--- src/rtl/mac_cam_learner_pkg.sv ---
// Shared definitions for the MAC CAM learner.
// Holds the FSM state type, the table entry field layout, the broadcast MAC
// and the index of the Ethernet group (multicast) bit.
// Entry layout, LSB first: mac[47:0], oq[NQ-1:0], protect, valid.
package mac_cam_learner_pkg;

  typedef enum logic [2:0] {
    ST_INIT     = 3'd0,
    ST_IDLE     = 3'd1,
    ST_SEARCH   = 3'd2,
    ST_CAM_WR   = 3'd3,
    ST_CAM_WAIT = 3'd4
  } state_t;

  localparam int unsigned MAC_W     = 48;
  localparam int unsigned MAC_LSB   = 0;
  localparam int unsigned OQ_LSB    = MAC_W;
  localparam int unsigned GROUP_BIT = 40;

  localparam logic [MAC_W-1:0] BCAST_MAC = 48'hFFFF_FFFF_FFFF;

  function automatic int unsigned protect_bit(input int unsigned nq);
    return OQ_LSB + nq;
  endfunction

  function automatic int unsigned valid_bit(input int unsigned nq);
    return OQ_LSB + nq + 1;
  endfunction

  function automatic int unsigned entry_w(input int unsigned nq);
    return MAC_W + nq + 2;
  endfunction

endpackage

--- src/rtl/mac_learn_table.sv ---
// Shadow table of the MAC CAM: one {valid, protect, oq, mac} entry per CAM
// address.
// Ports:
//   clk, reset          - clock, synchronous active-high reset (read port only)
//   we, wr_*            - single write port, full entry per write
//   rd_addr, rd_*       - registered read port, 1-cycle latency
//   search_mac          - key for the parallel compare
//   hit, hit_idx        - lowest valid entry whose mac equals search_mac
//   free_idx, any_free  - lowest invalid entry
//   peek_addr, peek_*   - combinational view of one entry's protect/oq
module mac_learn_table #(
  parameter int unsigned NUM_OUTPUT_QUEUES = 8,
  parameter int unsigned LUT_DEPTH_BITS    = 4
) (
  input  logic                         clk,
  input  logic                         reset,
  input  logic                         we,
  input  logic [LUT_DEPTH_BITS-1:0]    wr_addr,
  input  logic                         wr_valid,
  input  logic                         wr_protect,
  input  logic [NUM_OUTPUT_QUEUES-1:0] wr_oq,
  input  logic [47:0]                  wr_mac,
  input  logic [LUT_DEPTH_BITS-1:0]    rd_addr,
  output logic [NUM_OUTPUT_QUEUES-1:0] rd_oq,
  output logic [47:0]                  rd_mac,
  output logic                         rd_protect,
  input  logic [47:0]                  search_mac,
  output logic                         hit,
  output logic [LUT_DEPTH_BITS-1:0]    hit_idx,
  output logic [LUT_DEPTH_BITS-1:0]    free_idx,
  output logic                         any_free,
  input  logic [LUT_DEPTH_BITS-1:0]    peek_addr,
  output logic                         peek_protect,
  output logic [NUM_OUTPUT_QUEUES-1:0] peek_oq
);
  import mac_cam_learner_pkg::*;

  localparam int unsigned LUT_DEPTH = 2**LUT_DEPTH_BITS;
  localparam int unsigned EW        = entry_w(NUM_OUTPUT_QUEUES);
  localparam int unsigned PB        = protect_bit(NUM_OUTPUT_QUEUES);
  localparam int unsigned VB        = valid_bit(NUM_OUTPUT_QUEUES);

  logic [EW-1:0] entry [LUT_DEPTH];

  // No reset on the array: the INIT sequence rewrites every entry before
  // any search can look at it.
  always_ff @(posedge clk) begin
    if (we) entry[wr_addr] <= {wr_valid, wr_protect, wr_oq, wr_mac};
  end

  always_ff @(posedge clk) begin
    if (reset) begin
      rd_oq      <= '0;
      rd_mac     <= '0;
      rd_protect <= 1'b0;
    end else begin
      rd_oq      <= entry[rd_addr][OQ_LSB +: NUM_OUTPUT_QUEUES];
      rd_mac     <= entry[rd_addr][MAC_LSB +: MAC_W];
      rd_protect <= entry[rd_addr][PB];
    end
  end

  // Scan from the top down so the lowest matching / free index wins.
  always_comb begin
    hit      = 1'b0;
    hit_idx  = '0;
    any_free = 1'b0;
    free_idx = '0;
    for (int unsigned i = LUT_DEPTH; i > 0; i--) begin
      if (entry[i-1][VB] && (entry[i-1][MAC_LSB +: MAC_W] == search_mac)) begin
        hit     = 1'b1;
        hit_idx = LUT_DEPTH_BITS'(i-1);
      end
      if (!entry[i-1][VB]) begin
        any_free = 1'b1;
        free_idx = LUT_DEPTH_BITS'(i-1);
      end
    end
  end

  assign peek_protect = entry[peek_addr][PB];
  assign peek_oq      = entry[peek_addr][OQ_LSB +: NUM_OUTPUT_QUEUES];

endmodule

--- src/rtl/mac_cam_learner.sv ---
// Write side of the learning switch MAC CAM: initialises the CAM and its
// shadow table after reset, learns source MAC/port pairs and services host
// writes.
// Ports:
//   clk, reset                        - clock, synchronous active-high reset
//   learn_mac/port/req, learn_ack     - learn handshake (req held until ack)
//   wr_addr/req/oq/protect/mac, wr_ack - host entry write, ack is a pulse
//   cam_we, cam_wr_addr, cam_din      - CAM write strobe and data
//   cam_busy                          - CAM write in progress
//   lut_rd_addr, lut_rd_*             - registered table read for the lookup side
//   init_done                         - initialisation complete
//   learn_new/update/drop             - one-cycle learn outcome pulses
module mac_cam_learner #(
  parameter int unsigned                   NUM_OUTPUT_QUEUES         = 8,
  parameter int unsigned                   NUM_IQ_BITS               = 3,
  parameter int unsigned                   LUT_DEPTH_BITS            = 4,
  parameter int unsigned                   LUT_DEPTH                 = 2**LUT_DEPTH_BITS,
  parameter logic [NUM_OUTPUT_QUEUES-1:0]  DEFAULT_MISS_OUTPUT_PORTS = NUM_OUTPUT_QUEUES'(8'h55)
) (
  input  logic                         clk,
  input  logic                         reset,
  input  logic [47:0]                  learn_mac,
  input  logic [NUM_IQ_BITS-1:0]       learn_port,
  input  logic                         learn_req,
  output logic                         learn_ack,
  input  logic [LUT_DEPTH_BITS-1:0]    wr_addr,
  input  logic                         wr_req,
  input  logic [NUM_OUTPUT_QUEUES-1:0] wr_oq,
  input  logic                         wr_protect,
  input  logic [47:0]                  wr_mac,
  output logic                         wr_ack,
  output logic                         cam_we,
  output logic [LUT_DEPTH_BITS-1:0]    cam_wr_addr,
  output logic [47:0]                  cam_din,
  input  logic                         cam_busy,
  input  logic [LUT_DEPTH_BITS-1:0]    lut_rd_addr,
  output logic [NUM_OUTPUT_QUEUES-1:0] lut_rd_oq,
  output logic [47:0]                  lut_rd_mac,
  output logic                         lut_rd_protect,
  output logic                         init_done,
  output logic                         learn_new,
  output logic                         learn_update,
  output logic                         learn_drop
);
  import mac_cam_learner_pkg::*;

  localparam logic [LUT_DEPTH_BITS-1:0] LAST_IDX   = LUT_DEPTH_BITS'(LUT_DEPTH-1);
  localparam logic [LUT_DEPTH_BITS-1:0] VICTIM_MAX = LUT_DEPTH_BITS'(LUT_DEPTH-2);

  state_t                         state;
  logic [LUT_DEPTH_BITS-1:0]      init_ptr;
  logic [LUT_DEPTH_BITS-1:0]      victim_ptr;
  logic [LUT_DEPTH_BITS-1:0]      next_victim;
  logic [47:0]                    lmac_q;
  logic [NUM_OUTPUT_QUEUES-1:0]   loq_q;
  logic [NUM_OUTPUT_QUEUES-1:0]   learn_dec;
  logic                           cur_learn;
  logic                           mac_bad;

  logic                           t_we;
  logic [LUT_DEPTH_BITS-1:0]      t_addr;
  logic                           t_valid;
  logic                           t_protect;
  logic [NUM_OUTPUT_QUEUES-1:0]   t_oq;
  logic [47:0]                    t_mac;

  logic                           hit;
  logic                           any_free;
  logic                           peek_protect;
  logic [LUT_DEPTH_BITS-1:0]      hit_idx;
  logic [LUT_DEPTH_BITS-1:0]      free_idx;
  logic [LUT_DEPTH_BITS-1:0]      peek_addr;
  logic [NUM_OUTPUT_QUEUES-1:0]   peek_oq;

  mac_learn_table #(
    .NUM_OUTPUT_QUEUES (NUM_OUTPUT_QUEUES),
    .LUT_DEPTH_BITS    (LUT_DEPTH_BITS)
  ) u_table (
    .clk          (clk),
    .reset        (reset),
    .we           (t_we),
    .wr_addr      (t_addr),
    .wr_valid     (t_valid),
    .wr_protect   (t_protect),
    .wr_oq        (t_oq),
    .wr_mac       (t_mac),
    .rd_addr      (lut_rd_addr),
    .rd_oq        (lut_rd_oq),
    .rd_mac       (lut_rd_mac),
    .rd_protect   (lut_rd_protect),
    .search_mac   (lmac_q),
    .hit          (hit),
    .hit_idx      (hit_idx),
    .free_idx     (free_idx),
    .any_free     (any_free),
    .peek_addr    (peek_addr),
    .peek_protect (peek_protect),
    .peek_oq      (peek_oq)
  );

  always_comb begin
    learn_dec = '0;
    for (int unsigned i = 0; i < NUM_OUTPUT_QUEUES; i++) begin
      if (32'(learn_port) == i) learn_dec[i] = 1'b1;
    end
  end

  assign mac_bad     = (lmac_q == '0) || lmac_q[GROUP_BIT];
  assign peek_addr   = hit ? hit_idx : victim_ptr;
  assign next_victim = (victim_ptr == VICTIM_MAX) ? '0 : victim_ptr + 1'b1;

  // The strobe is combinational so it can follow cam_busy in the same cycle.
  assign cam_we = (state == ST_CAM_WR) && !cam_busy && !reset;

  // Table write port: INIT entry, host write, or SEARCH outcome.
  always_comb begin
    t_we      = 1'b0;
    t_addr    = init_ptr;
    t_valid   = 1'b0;
    t_protect = 1'b0;
    t_oq      = '0;
    t_mac     = '0;
    case (state)
      ST_INIT: begin
        t_we = 1'b1;
        if (init_ptr == LAST_IDX) begin
          t_valid   = 1'b1;
          t_protect = 1'b1;
          t_oq      = DEFAULT_MISS_OUTPUT_PORTS;
          t_mac     = BCAST_MAC;
        end
      end
      ST_IDLE: begin
        if (wr_req) begin
          t_we      = 1'b1;
          t_addr    = wr_addr;
          t_valid   = (wr_mac != '0);
          t_protect = wr_protect;
          t_oq      = wr_oq;
          t_mac     = wr_mac;
        end
      end
      ST_SEARCH: begin
        t_valid = 1'b1;
        t_oq    = loq_q;
        t_mac   = lmac_q;
        if (!mac_bad) begin
          if (hit) begin
            t_addr = hit_idx;
            t_we   = !peek_protect && (peek_oq != loq_q);
          end else if (any_free) begin
            t_addr = free_idx;
            t_we   = 1'b1;
          end else begin
            t_addr = victim_ptr;
            t_we   = !peek_protect;
          end
        end
      end
      default: ;
    endcase
    if (reset) t_we = 1'b0;
  end

  always_ff @(posedge clk) begin
    if (reset) begin
      state        <= ST_INIT;
      init_ptr     <= '0;
      victim_ptr   <= '0;
      init_done    <= 1'b0;
      learn_ack    <= 1'b0;
      wr_ack       <= 1'b0;
      learn_new    <= 1'b0;
      learn_update <= 1'b0;
      learn_drop   <= 1'b0;
      cam_wr_addr  <= '0;
      cam_din      <= '0;
      lmac_q       <= '0;
      loq_q        <= '0;
      cur_learn    <= 1'b0;
    end else begin
      wr_ack       <= 1'b0;
      learn_new    <= 1'b0;
      learn_update <= 1'b0;
      learn_drop   <= 1'b0;
      if (learn_ack && !learn_req) learn_ack <= 1'b0;

      case (state)
        ST_INIT: begin
          cam_wr_addr <= init_ptr;
          cam_din     <= (init_ptr == LAST_IDX) ? BCAST_MAC : '0;
          cur_learn   <= 1'b0;
          state       <= ST_CAM_WR;
        end
        ST_IDLE: begin
          if (wr_req) begin
            cam_wr_addr <= wr_addr;
            cam_din     <= wr_mac;
            wr_ack      <= 1'b1;
            cur_learn   <= 1'b0;
            state       <= ST_CAM_WR;
          end else if (learn_req && !learn_ack) begin
            lmac_q <= learn_mac;
            loq_q  <= learn_dec;
            state  <= ST_SEARCH;
          end
        end
        ST_SEARCH: begin
          state <= ST_IDLE;
          if (mac_bad) begin
            learn_drop <= 1'b1;
            learn_ack  <= 1'b1;
          end else if (hit) begin
            learn_update <= t_we;
            learn_ack    <= 1'b1;
          end else if (any_free || !peek_protect) begin
            cam_wr_addr <= t_addr;
            cam_din     <= lmac_q;
            learn_new   <= 1'b1;
            cur_learn   <= 1'b1;
            state       <= ST_CAM_WR;
            if (!any_free) victim_ptr <= next_victim;
          end else begin
            learn_drop <= 1'b1;
            learn_ack  <= 1'b1;
            victim_ptr <= next_victim;
          end
        end
        ST_CAM_WR: begin
          if (!cam_busy) state <= ST_CAM_WAIT;
        end
        ST_CAM_WAIT: begin
          if (!cam_busy) begin
            if (!init_done) begin
              if (init_ptr == LAST_IDX) begin
                init_done <= 1'b1;
                state     <= ST_IDLE;
              end else begin
                init_ptr <= init_ptr + 1'b1;
                state    <= ST_INIT;
              end
            end else begin
              state <= ST_IDLE;
              if (cur_learn) learn_ack <= 1'b1;
            end
          end
        end
        default: state <= ST_INIT;
      endcase
    end
  end

endmodule

--- config.mk ---
export PLATFORM = ihp-sg13g2
export DESIGN_NAME = mac_cam_learner
export DESIGN_NICKNAME = d
export VERILOG_FILES = /design/src/rtl/mac_cam_learner_pkg.sv /design/src/rtl/mac_learn_table.sv /design/src/rtl/mac_cam_learner.sv
export SDC_FILE = /design/constraint.sdc
export NUM_CORES = 2
export LEC_CHECK = 0
export BUFFER_PORTS_ARGS = -buffer_cell sg13g2_buf_4
export CORE_AREA = 18 18 660 663
export DETAILED_ROUTE_END_ITERATION = 8
export DIE_AREA = 0 0 678 681
export MAX_ROUTING_LAYER = Metal4
export PLACE_DENSITY = 0.45
export REMOVE_ABC_BUFFERS = 1
export SLEW_MARGIN = 10
export SYNTH_ARGS = -nofsm -noshare
export SYNTH_HDL_FRONTEND = slang
export SYNTH_SLANG_ARGS = --single-unit
--- constraint.sdc ---
create_clock -name clk -period 4.3 [get_ports clk]
set_input_delay 0.86 -clock clk [delete_from_list [all_inputs] [get_ports clk]]
set_output_delay 0.86 -clock clk [all_outputs]
set_load 0.1 [all_outputs]
-- Word-level counts from Yosys, hierarchy flattened
Memory sizes are Yosys's and may differ from the RTL's. A register that Yosys moved wholly into a read port is not among the register bits.
Cells that the tools add are included.
- equal/unequal tests: 38
- multiplexer cells: 138
- add/subtract/negate cells: 2
- bitwise gates (word level): 8
- reductions and logical operators: 43
- operators by type and width (operator ; number):
    $eq 48x48->1 ; 16
    $mux 48 ; 6
    $pmux 48 s3 ; 2
    $mux 4 ; 44
    $mux 1 ; 67
    $logic_not 48->1 ; 1
    $reduce_bool 48->1 ; 1
    $pmux 8 s3 ; 1
    $logic_and 1x1->1 ; 21
    $eq 3x3->1 const B ; 5
    $mux 3 ; 5
    $pmux 3 s5 ; 1
    $ne 2x2->1 const B ; 7
    $eq 3x2->1 const B ; 4
    $pmux 4 s3 ; 1
    $pmux 1 s3 ; 3
    $add 4x1->4 const B ; 2
    $eq 4x4->1 const B ; 2
    $mux 8 ; 1
    $ne 8x8->1 ; 1
    $not 1->1 ; 8
    $pmux 4 s2 ; 1
    $reduce_and 4->1 ; 2
    $reduce_or 4->1 ; 2
    13 further kinds ; 25
- output and inout port bits: 116
- logic and storage cells: 244
- memory bits (writable): 928
- memories: 1
- register bits: 126
- memories (memory ; words ; bits a word ; read ports ; clocked after memory_dff ; write ports ; line ; source):
    u_table.entry ; 16 ; 58 ; 18 ; 1 ; 1 ; mac_learn_table.sv:43 ; logic [EW-1:0] entry [LUT_DEPTH];

-- Logic depth before layout (Yosys ltp)
An unclocked memory read counts as a cell.
- depth after elaboration: 29
- gate-level depth with buffers: 28

-- Modules after synthesis
Synthesis repeated with hierarchy kept, for this count alone.
- cell total of the unflattened synthesis: 5012
- area, all modules: 111995.5 µm²
- by module, submodules not included (module ; area each (µm²) ; seq. area each (µm²) ; cells each ; instances):
    mac_learn_table ; 98961.5 ; 48254.0 ; 4162 ; 1
    mac_cam_learner ; 13034.0 ; 6172.6 ; 850 ; 1

-- Worst setup path after synthesis
No wires, ideal clock.
- path kind: reg-to-reg
- from: register lmac_q[32]
- to: memory u_table.entry[11][37] in the netlist's numbering
- required time: 4.178 ns
- data arrival time: 3.151 ns
- stages on the path, launching flop included: 26
- library setup time: 0.122 ns
- setup slack: 1.027 ns
- cell sequence: dfrbpq_1 > buf_4 > buf_16 > xor2_1 > nor4_2 > nand4_1 > nor4_2 > a22oi_1 > buf_2 > and2_1 > buf_4 > a221oi_1 > buf_8 > buf_16 > buf_8 > mux4_1 > mux4_1 > xor2_1 > or4_1 > or4_1 > buf_4 > a22oi_1 > buf_8 > buf_16 > buf_16 > mux2_1
- word-level cells in the longest chain between the ends: 28
- RTL lines (item ; line ; source):
    from (decl) ; mac_cam_learner.sv:54 ; logic [47:0] lmac_q;
    from (signal assigned) ; mac_cam_learner.sv:203 ; lmac_q <= learn_mac;
    $eq 48x48->1 ; mac_learn_table.sv:70 ; if (entry[i-1][VB] && (entry[i-1][MAC_LSB +: MAC_W] == search_mac)) begin
    $logic_and 1x1->1 ; mac_learn_table.sv:70 ;
    $mux 4 or $mux 1 (tied branches) (16 in series) ; mac_learn_table.sv:70 ;
    $mux 4 ; mac_cam_learner.sv:109 ; assign peek_addr = hit ? hit_idx : victim_ptr;
    $mem_v2 16x58 ; -- ;
    $ne 8x8->1 or $logic_not 1->1 (tied branches) ; mac_cam_learner.sv:150, mac_cam_learner.sv:156 ;
    $logic_and 1x1->1 or $mux 1 (tied branches) ; mac_cam_learner.sv:150, mac_cam_learner.sv:151 ;
    $mux 1 ; mac_cam_learner.sv:148 ; if (hit) begin
    $mux 1 ; mac_cam_learner.sv:147 ; if (!mac_bad) begin
    $pmux 1 s3 ; mac_cam_learner.sv:123 ; case (state)
    $mux 1 ; mac_cam_learner.sv:162 ; if (reset) t_we = 1'b0;
    $mux 1 ; mac_learn_table.sv:48 ; if (we) entry[wr_addr] <= {wr_valid, wr_protect, wr_oq, wr_mac};
    $mux 1 (not written as such) ; mac_learn_table.sv:48 ;
    to (decl) ; mac_learn_table.sv:43 ;
Parallel ways exist; a longest one is shown, timed or not.

-- Worst setup path after layout
- from: register lmac_q[36]
- to: memory u_table.entry[0][45] in the netlist's numbering
Same word-level chain as after synthesis.

==> flow_summary.toml <==
[cts]
htree_levels = 5
numCtsBuffers = 189
clk_path_buf_depth = 4
cts_tree = "built"
cts_root_buffer = "buf_16"
cts_hold_buf = 0
clock_latency_ps = 460
clock_sinks = 1111
clkTransAtPathRegs_ps = 30

[yosys]
synth_area_mm2 = 0.123
synth_warnings = 1
ys_seq_area_frac = 0.442
yosysTopAreaCellShare = 0.442
synthDistinctLibCells = 39
synth_seq_cells = 1111
yosysTopAreaCell = "dfrbpq_1"
synth_area_leaders = "dfrbpq_1, mux2_1, mux4_1"
netlist_instances = 5895
syn_avg_cell_area_um2 = 20.9

[sta]
fin_setup_tns_ps = -233350
tightestPinTransition_ps = 1020
fin_crit_sh = 1.10
hold_viol = 0
fmax_mhz = 211
setup_ws_ps = -433
min_period_ps = 4730
fin_skew_ps = 29.8
hold_slack_ps = 321
drv_fanout = 2
setup_viol = 929
rsz0062_at_grt = "true"
relSlewSlack = 0.595
drv_slew = 0

[routing]
drc = 0
dr.pass1.iters = 6
antenna_left = 0
vias_per_cell = 6.79
drt_iter0_markers = 4724
wl_per_cell_um = 56.9
vias = 55885
wl_mm = 469

[global_route]
grt.busiest_layer = "Metal2"
grt_pass1_wl_mm = 608
grt_usage = 0.175
grt_pass1_vias = 56000
grt_overflow = 0
use_metal2 = 0.284
grt_use_metal3 = 0.218
use_metal4 = 0.0110
antenna_found_initial = 3
grt_max_degree = 17

[finish]
multi_input_area_mm2 = 0.0590
seqCellArea_mm2 = 0.0544
layout.nets = 8341
drive_gt1_frac = 0.140
area_delta_synth_final_pct = 26.2
final_util = 0.377
nFillCells = 25343

[placed_design]
hpwl_mm = 400
place_congestion = 0.844
io_buffers = 236

[die]
die_h_um = 681
die-area_mm2 = 0.462
nWellTaps = 0
die_width_um = 678
start_util = 0.299
ios = 237
core-area_mm2 = 0.412
rows = 170

[setup_path]
slowest_delay_ps = 410
crit_top_cell = "buf_8"
path_class = "flop to flop"
slowest_stage = "nand4_1"
endpoint_kind = "flop"
worstPathRequired_ps = 4640
cp-start-kind = "flop"
critPathArrivalTime_ps = 5080
cp_max_fo = 7

[run]
cap_viol_max_count = 0

[power_and_ir_drop]
leakagePower_nw = 17200
ir_drop_mv = 7.02
p_per_area_mw_per_mm2 = 239
power.total_mw = 37.2

[run_status]
failed_checks = "max-fanout violations, negative setup slack"
outcome = "complete, but fails checks"

[min_path]
hold_class = "flop to flop"
[what timing repair did]
action | 4_1_cts | 5_1_grt
pin swaps | 24 | 21
setup endpoints to repair | 985 | 982
resized for setup | 135 | 245
setup buffers | 37 | 101
[per-stage QoR]
stage	instance area, um2	cells	setup slack (ps)
after detailed placement	141000	7911	-738
after global placement	141000	7911	-736
after CTS	152000	8151	-301
after floorplan	122000	6342	-5120
after global routing	155000	8233	-561
final	155000	8234	-433
[layout by cell type (no fill, tap or decap), types with 22 or more instances in the layout]
| master | instances |
|---|---|
| a21o_1 | 43 |
| a21oi_1 | 88 |
| a221oi_1 | 67 |
| a22oi_1 | 26 |
| and2_1 | 97 |
| and4_1 | 30 |
| buf_1 | 784 |
| buf_16 | 343 |
| buf_2 | 169 |
| buf_4 | 352 |
| buf_8 | 241 |
| dfrbpq_1 | 1102 |
| inv_1 | 80 |
| mux2_1 | 948 |
| mux4_1 | 314 |
| nand2_1 | 301 |
| nand2b_1 | 168 |
| nand3_1 | 99 |
| nand3b_1 | 22 |
| nand4_1 | 199 |
| nor2_1 | 139 |
| nor2b_1 | 326 |
| nor3_1 | 82 |
| nor4_1 | 292 |
| o21ai_1 | 122 |
| or4_1 | 39 |
| tiehi | 1111 |
| xnor2_1 | 247 |
| xor2_1 | 319 |
[final timing paths]
path                             from                        endpoint  slack, ps  cells past startpoint
min          init_ptr[3]$_SDFFE_PP0P_        init_ptr[3]$_SDFFE_PP0P_        320                      2
min reg2reg  init_ptr[3]$_SDFFE_PP0P_        init_ptr[3]$_SDFFE_PP0P_        320                      2
max           lmac_q[36]$_SDFFE_PP0P_  u_table.entry[0][45]$_DFFE_PP_       -430                     31
max reg2reg   lmac_q[36]$_SDFFE_PP0P_  u_table.entry[0][45]$_DFFE_PP_       -430                     31
[where the power goes]
group / total (mW) / switching, mW / internal [mW]
combinational: 9.98 / 5.28 / 4.69
sequential: 16.6 / 0.974 / 15.7
clock: 10.5 / 3.68 / 6.84
[critical path: cells and delay by family (launching register included)]
family | cells | cell delay (ps)
AO/OA/AOI/OAI | 5 | 700
XOR/XNOR | 1 | 110
flip-flops | 1 | 190
multiplexers | 2 | 290
buffers and inverters | 15 | 1720
AND/OR/NAND/NOR | 8 | 1570
[Yosys cell counts]
master and instances:
a21o_1 46, nand2b_1 168, buf_2 33, xnor2_1 247, inv_1 79, nor2_2 2, o21ai_1 122, nor2_1 141
a22oi_1 26, and2_1 97, nor2b_1 326, a21oi_1 90, nand3_1 99, nand3b_1 22, buf_8 113, or3_1 10
buf_4 115, buf_16 50, and4_1 31, nand2_1 304, and3_2 1, a21oi_2 1, buf_1 352, dfrbpq_1 1111
nand4_1 199, nor2b_2 1, nor3_1 84, nor4_1 296, nor3_2 1, nor4_2 15, xor2_1 319, or2_1 17
mux4_1 314, mux2_1 948, and3_1 7, a221oi_1 67, nand2_2 1, or4_1 39, tiehi 1
[layout make-up]
cell class | instances | area share
Antenna cell | 1 | 0.0000350
Clock buffer | 202 | 0.0589
Clock inverter | 2 | 0.0000817
Inverter | 79 | 0.00277
Multi-Input combinational cell | 4041 | 0.379
Sequential cell | 1111 | 0.350
Tie cell | 1111 | 0.0519
Timing Repair Buffer | 1687 | 0.157
[state kept, by name, indices dropped and copies added, names as in the netlist, 3 cells and up]
register / count
cam_din: 48
cam_wr_addr: 4
init_ptr: 4
lmac_q: 48
loq_q: 8
state: 3
u_table.entry: 928
u_table.rd_mac: 48
u_table.rd_oq: 8
victim_ptr: 4
[layer usage]
metal   routed length (um)  part of all wire  up-vias
Metal5                   0                 0        -
Metal4               31100             0.066        0
Metal3              223000              0.48     2608
Metal2              215000              0.46    27306
Metal1                   -                 -    25971
[cells by family (layout without fill, tap and decap cells)]
group / count (synthesis) / count (layout) / synth area share
buf+inv: 742 / 1970 / 0.0803
xor+xnor: 566 / 566 / 0.0667
simple gates: 1861 / 1861 / 0.144
flops: 1111 / 1111 / 0.442
compound gates: 352 / 352 / 0.0307
other cells: 1 / 1112 / 0.0000589
mux: 1262 / 1262 / 0.237
Note: power is estimated with default switching activity, not from simulation.
